[src/rtl/ball_pixel_source.sv]
// Per-pixel filled-circle renderer with a 3-stage distance pipeline.
// Ball parameters arrive through a valid/ready shadow and go live only at frame start.
module ball_pixel_source #(
   parameter int unsigned H_ACTIVE = 1600,
   parameter int unsigned V_ACTIVE = 1200,
   parameter int unsigned COORD_W  = 11,
   parameter int unsigned RAD_W    = 8,
   parameter logic [11:0] BG_COLOR = 12'h000
) (
   input  logic               clock_162,
   input  logic               rst,
   input  logic [COORD_W-1:0] pix_col,
   input  logic [COORD_W-1:0] pix_row,
   input  logic               pix_active,
   input  logic               frame_start,
   input  logic               upd_valid,
   output logic               upd_ready,
   input  logic [COORD_W-1:0] upd_x,
   input  logic [COORD_W-1:0] upd_y,
   input  logic [RAD_W-1:0]   upd_r,
   input  logic [11:0]        upd_color,
   output logic [3:0]         red,
   output logic [3:0]         green,
   output logic [3:0]         blue,
   output logic               out_active
);

   localparam int unsigned DIFF_W = COORD_W + 1;
   localparam int unsigned SQ_W   = 2 * COORD_W;
   localparam int unsigned SUM_W  = SQ_W + 1;
   localparam int unsigned R2_W   = 2 * RAD_W;

   localparam logic [COORD_W-1:0] RST_X     = COORD_W'(H_ACTIVE / 2);
   localparam logic [COORD_W-1:0] RST_Y     = COORD_W'(V_ACTIVE / 2);
   localparam logic [11:0]        RST_COLOR = 12'hFFF;

   logic [COORD_W-1:0] r_shd_x, r_shd_y;
   logic [RAD_W-1:0]   r_shd_r;
   logic [11:0]        r_shd_color;
   logic               r_pending;

   logic [COORD_W-1:0] r_act_x, r_act_y;
   logic [RAD_W-1:0]   r_act_r;
   logic [11:0]        r_act_color;

   logic [DIFF_W-1:0]  r_s1_dx, r_s1_dy;
   logic [RAD_W-1:0]   r_s1_r;
   logic [11:0]        r_s1_color;
   logic               r_s1_active;

   logic [SQ_W-1:0]    r_s2_dx2, r_s2_dy2;
   logic [R2_W-1:0]    r_s2_r2;
   logic [11:0]        r_s2_color;
   logic               r_s2_active;

   logic [11:0]        r_rgb;
   logic               r_out_active;

   logic               w_xfer;
   logic               w_commit;
   logic [DIFF_W-1:0]  w_dx, w_dy;
   logic [COORD_W-1:0] w_adx, w_ady;
   logic [SUM_W-1:0]   w_sum;
   logic               w_inside;
   logic [11:0]        w_pix;

   assign upd_ready = !r_pending;
   assign w_xfer    = upd_valid && !r_pending;
   assign w_commit  = frame_start && r_pending;

   // Shadow capture and pending flag; a commit always wins over a new transfer
   always_ff @(posedge clock_162 or negedge rst) begin
      if (!rst) begin
         r_shd_x     <= RST_X;
         r_shd_y     <= RST_Y;
         r_shd_r     <= '0;
         r_shd_color <= RST_COLOR;
         r_pending   <= 1'b0;
      end else if (w_commit) begin
         r_pending   <= 1'b0;
      end else if (w_xfer) begin
         r_shd_x     <= upd_x;
         r_shd_y     <= upd_y;
         r_shd_r     <= upd_r;
         r_shd_color <= upd_color;
         r_pending   <= 1'b1;
      end
   end

   always_ff @(posedge clock_162 or negedge rst) begin
      if (!rst) begin
         r_act_x     <= RST_X;
         r_act_y     <= RST_Y;
         r_act_r     <= '0;
         r_act_color <= RST_COLOR;
      end else if (w_commit) begin
         r_act_x     <= r_shd_x;
         r_act_y     <= r_shd_y;
         r_act_r     <= r_shd_r;
         r_act_color <= r_shd_color;
      end
   end

   // One extra bit keeps the signed difference from wrapping at the coordinate limits
   assign w_dx = DIFF_W'(pix_col) - DIFF_W'(r_act_x);
   assign w_dy = DIFF_W'(pix_row) - DIFF_W'(r_act_y);

   always_ff @(posedge clock_162 or negedge rst) begin
      if (!rst) begin
         r_s1_dx     <= '0;
         r_s1_dy     <= '0;
         r_s1_r      <= '0;
         r_s1_color  <= '0;
         r_s1_active <= 1'b0;
      end else begin
         r_s1_dx     <= w_dx;
         r_s1_dy     <= w_dy;
         r_s1_r      <= r_act_r;
         r_s1_color  <= r_act_color;
         r_s1_active <= pix_active;
      end
   end

   // Magnitude always fits in COORD_W bits, so squaring it unsigned is exact
   assign w_adx = r_s1_dx[DIFF_W-1] ? COORD_W'(-r_s1_dx) : COORD_W'(r_s1_dx);
   assign w_ady = r_s1_dy[DIFF_W-1] ? COORD_W'(-r_s1_dy) : COORD_W'(r_s1_dy);

   always_ff @(posedge clock_162 or negedge rst) begin
      if (!rst) begin
         r_s2_dx2    <= '0;
         r_s2_dy2    <= '0;
         r_s2_r2     <= '0;
         r_s2_color  <= '0;
         r_s2_active <= 1'b0;
      end else begin
         r_s2_dx2    <= SQ_W'(w_adx) * SQ_W'(w_adx);
         r_s2_dy2    <= SQ_W'(w_ady) * SQ_W'(w_ady);
         r_s2_r2     <= R2_W'(r_s1_r) * R2_W'(r_s1_r);
         r_s2_color  <= r_s1_color;
         r_s2_active <= r_s1_active;
      end
   end

   assign w_sum    = SUM_W'(r_s2_dx2) + SUM_W'(r_s2_dy2);
   assign w_inside = (w_sum <= SUM_W'(r_s2_r2));

   always_comb begin
      w_pix = 12'h000;
      if (r_s2_active) begin
         w_pix = w_inside ? r_s2_color : BG_COLOR;
      end
   end

   always_ff @(posedge clock_162 or negedge rst) begin
      if (!rst) begin
         r_rgb        <= 12'h000;
         r_out_active <= 1'b0;
      end else begin
         r_rgb        <= w_pix;
         r_out_active <= r_s2_active;
      end
   end

   assign red        = r_rgb[11:8];
   assign green      = r_rgb[7:4];
   assign blue       = r_rgb[3:0];
   assign out_active = r_out_active;

endmodule

[config.mk]
export PLATFORM = ihp-sg13g2
export DESIGN_NAME = ball_pixel_source
export DESIGN_NICKNAME = d
export VERILOG_FILES = /design/src/rtl/ball_pixel_source.sv
export SDC_FILE = /design/constraint.sdc
export NUM_CORES = 1
export LEC_CHECK = 0
export BUFFER_PORTS_ARGS = -buffer_cell sg13g2_buf_4
export CAP_MARGIN = 5
export CORE_UTILIZATION = 66
export CTS_CLUSTER_DIAMETER = 80
export DETAILED_ROUTE_END_ITERATION = 7
export PLACE_DENSITY = 0.84
export SKIP_CTS_REPAIR_TIMING = 1
export SYNTH_ARGS = -nofsm -noshare
export SYNTH_HDL_FRONTEND = slang
export SYNTH_SLANG_ARGS = --single-unit
[constraint.sdc]
create_clock -name clock_162 -period 7.45 [get_ports clock_162]
set_clock_uncertainty 0.15 [all_clocks]
set_input_delay 0.745 -clock clock_162 [delete_from_list [all_inputs] [get_ports clock_162]]
set_output_delay 0.745 -clock clock_162 [all_outputs]
set_load 0.02 [all_outputs]
==> results.md <==
- Status: finished clean
- DP Wirelength: 62900 microns
- Starting density of the core: 67.0%
- Via count: 21500
- Final period utilization: 61.2%
- Sequential share of the synthesized area: 27.2%
- Total Die Area: 76300 sq um
- FF+latch count, synth: 213
- Minimum clock period after layout: 4560 ps
- Tap cells: 0
- CP Cell Sequence: buf_1 -> buf_1 -> buf_1 -> nor2b_2 -> a22oi_1 -> nor2_1 -> a221oi_1 -> xnor2_1 -> xor2_1 -> xor2_1 -> mux2_1 -> a21o_1 -> a22oi_1 -> a221oi_1 -> o21ai_1 -> o21ai_1 -> o21ai_1 -> a21oi_1 -> nor3_2 -> nand2_1 -> mux2_1
- P&R area growth vs syn: 3.02%
- Synth Net Count: 3040
- Critical path class: reg -> reg
- Post-DRT Antenna Nets: 0
- DR WL/cell: 27.1 microns
- Reg2Reg Launch Point: r_s1_dy[11]
- R2R setup slack: 2890 ps
- Worst-path fanout max: 8
- Remaining routing DRC violations: 0
- Number of diodes: 0
- GRT overflow: 0
- Placer Congestion: 0.588
- Clk slew on worst S/H paths: 20 ps
- Hold Path Cell Cnt: 0
- CP startpoint kind: flop
- Cells after Synth: 2971
- R2R depth: 21
- Register area: 10400 sq um
- Final Net Count: 2991
- Headroom to the max-slew limit: 74.3%
- Setup TNS: 0 ps
- Initial antenna violation count: 0
- H-tree Lvls: 3
- CP arrival: 4580 ps
- Yosys Warn Count: 1
- Final setup violation count: 0
- Multi-input logic area: 24100 sq um
- CP required: 7470 ps
- Via/cell ratio: 7.35
- Min-delay src: r_s1_color[8]
- Post-synth cell types: 39
- Row count: 63
- Worst-Margin Slew: 645 ps
- Crit path max-delay family: compound AO/OA/AOI/OAI gates
- Final hold viol count: 0
- Cell Area, Synth: 38400 sq um
- Root Driver: buf_8
- Vias in the first global route: 19700
- Core area: 57400 sq um
- CTS Sinks: 213
- CTS tree: built
- Port-buffer cells: 82
- Reg2Reg Capture Point: r_s2_dy2[20]
- Max cap viols: 0
- Max stage delay on crit path: 490 ps
- First-pass GRT wire length: 127000 microns
- Top-Level Pins: 83
- Hold Crit Endpoint: r_s2_color[8]
- Pins over their fanout limit: 0
- WP buf/inv: 3
- Wl on Metal2: 40300 microns
- RSZ-0062 raised after global routing: no
- CTS max path bufs: 3
- Gr usage total: 13.4%
- Syn_area_per_cell: 12.9 sq um
- Layout fillers: 2830
- CTS buffer count: 40
- Die H: 276 microns
- Pins Over Slew Limit: 0
- Share of layout cells above drive strength 1: 5.25%
- Largest net degree at the start of global routing: 9
- Die Width: 276 microns
- CP Capture Type: flop
- Slowest CP cell: a221oi_1
- Metal3 wire length: 30400 microns
- DR WL Metal4: 8490 microns
- Drt first pass iters: 5
- Fmax: 219 MHz
- Hold WC Path Type: reg -> reg
- Post-Route WL: 79500 microns
- Clock latency on the worst-skew pair: 300 ps
- DRT iter0 DRCs: 2121
==> layout by cell type (no fill, tap or decap), drive strengths merged <==
master,count
xor2,73
a21oi,194
and4,17
buf,343
nand3b,26
and3,34
nor3,74
nand3,88
a221oi,92
dfrbpq,213
a21o,64
nor2b,79
mux4,1
inv,81
o21ai,313
nand2b,51
or4,18
nand2,274
nor4,43
or2,46
mux2,104
nor2,245
or3,23
a22oi,79
nand4,61
and2,86
xnor2,209
==> Yosys cell counts, drive strengths merged <==
| cell type | count | share of area, % |
|---|---|---|
| inv | 76 | 1.1 |
| nor4 | 43 | 1.4 |
| or2 | 46 | 1.1 |
| nand2 | 274 | 5.2 |
| and3 | 34 | 1.1 |
| nor2 | 245 | 4.6 |
| nand3b | 26 | 0.86 |
| nand3 | 88 | 2.1 |
| o21ai | 313 | 7.4 |
| or4 | 18 | 0.68 |
| nand4 | 61 | 1.7 |
| nor3 | 74 | 1.9 |
| nand2b | 51 | 1.2 |
| buf | 388 | 9.1 |
| a221oi | 92 | 3.5 |
| and4 | 17 | 0.64 |
| a21oi | 194 | 4.6 |
| or3 | 23 | 0.77 |
| a22oi | 79 | 2.2 |
| and2 | 86 | 2.0 |
| xor2 | 73 | 2.8 |
| xnor2 | 209 | 7.9 |
| nor2b | 79 | 1.9 |
| mux2 | 104 | 4.9 |
| dfrbpq | 213 | 27 |
| a21o | 64 | 2.1 |
| mux4 | 1 | 0.099 |
==> final cells by class <==
type | instances | share of cell area [%]
clock buffer | 46 | 4.72
timing repair buffer | 297 | 6.95
clock inverter | 5 | 0.0917
multi-input combinational | 2294 | 60.8
sequential | 213 | 26.4
inverter | 76 | 1.05
==> cells by family (layout without fill, tap and decap cells) <==
kind of cell    after synthesis  count (layout)  share of synthesized area [%]
simple gates               1165            1165                           27.2
compound gates              742             742                           19.8
buf+inv                     464             424                           10.2
xor+xnor                    282             282                           10.7
flops                       213             213                           27.2
mux                         105             105                           5.01
==> flip-flops by register name, indices dropped and copies added (netlist names), 11 cells and up <==
register,cells
r_s2_dx2,21
r_s2_dy2,21
r_s2_r2,15
r_act_color,12
r_rgb,12
r_s1_color,12
r_s1_dx,12
r_s1_dy,12
r_s2_color,12
r_shd_color,12
r_act_x,11
r_act_y,11
r_shd_x,11
r_shd_y,11
==> worst max-delay path by stage <==
stage | startpoint | end | slack [ps] | cells past startpoint
2_1_floorplan | r_s1_dx[0] | r_s2_dx2[17] | 4130 | 21
3_3_place_gp | r_s1_dy[0] | r_s2_dy2[17] | 3180 | 22
3_5_place_dp | r_s1_dy[11] | r_s2_dy2[20] | 3060 | 21
4_1_cts | r_s1_dy[11] | r_s2_dy2[20] | 3000 | 21
5_1_grt | r_s1_dy[2] | r_s2_dy2[17] | 2530 | 22
6_report | r_s1_dy[11] | r_s2_dy2[20] | 2890 | 21
==> routing by layer <==
metal	track usage, %	vias to the layer above	share of wire (%)
Metal3	18.0	1391	38
Metal5	0.0903	-	0.37
Metal1	-	10300	-
Metal2	36.1	9834	51
Metal4	1.51	29	11
==> stage by stage <==
stage	std cells	hold WS, ps	util, %	setup WS [ps]	instance area (sq um)
finish	2931	37.0	69.0	2890	39600
global route	2931	40.5	69.0	2530	39600
CTS	2931	36.0	69.0	3000	39600
detailed placement	2880	34.2	65.7	3060	37700
global placement	2880	34.1	65.7	3180	37700
floorplan	2971	33.6	-	4130	38400
Power is not shown: default switching activity piles up to over one toggle a cycle in this logic, so the estimate is an artifact.
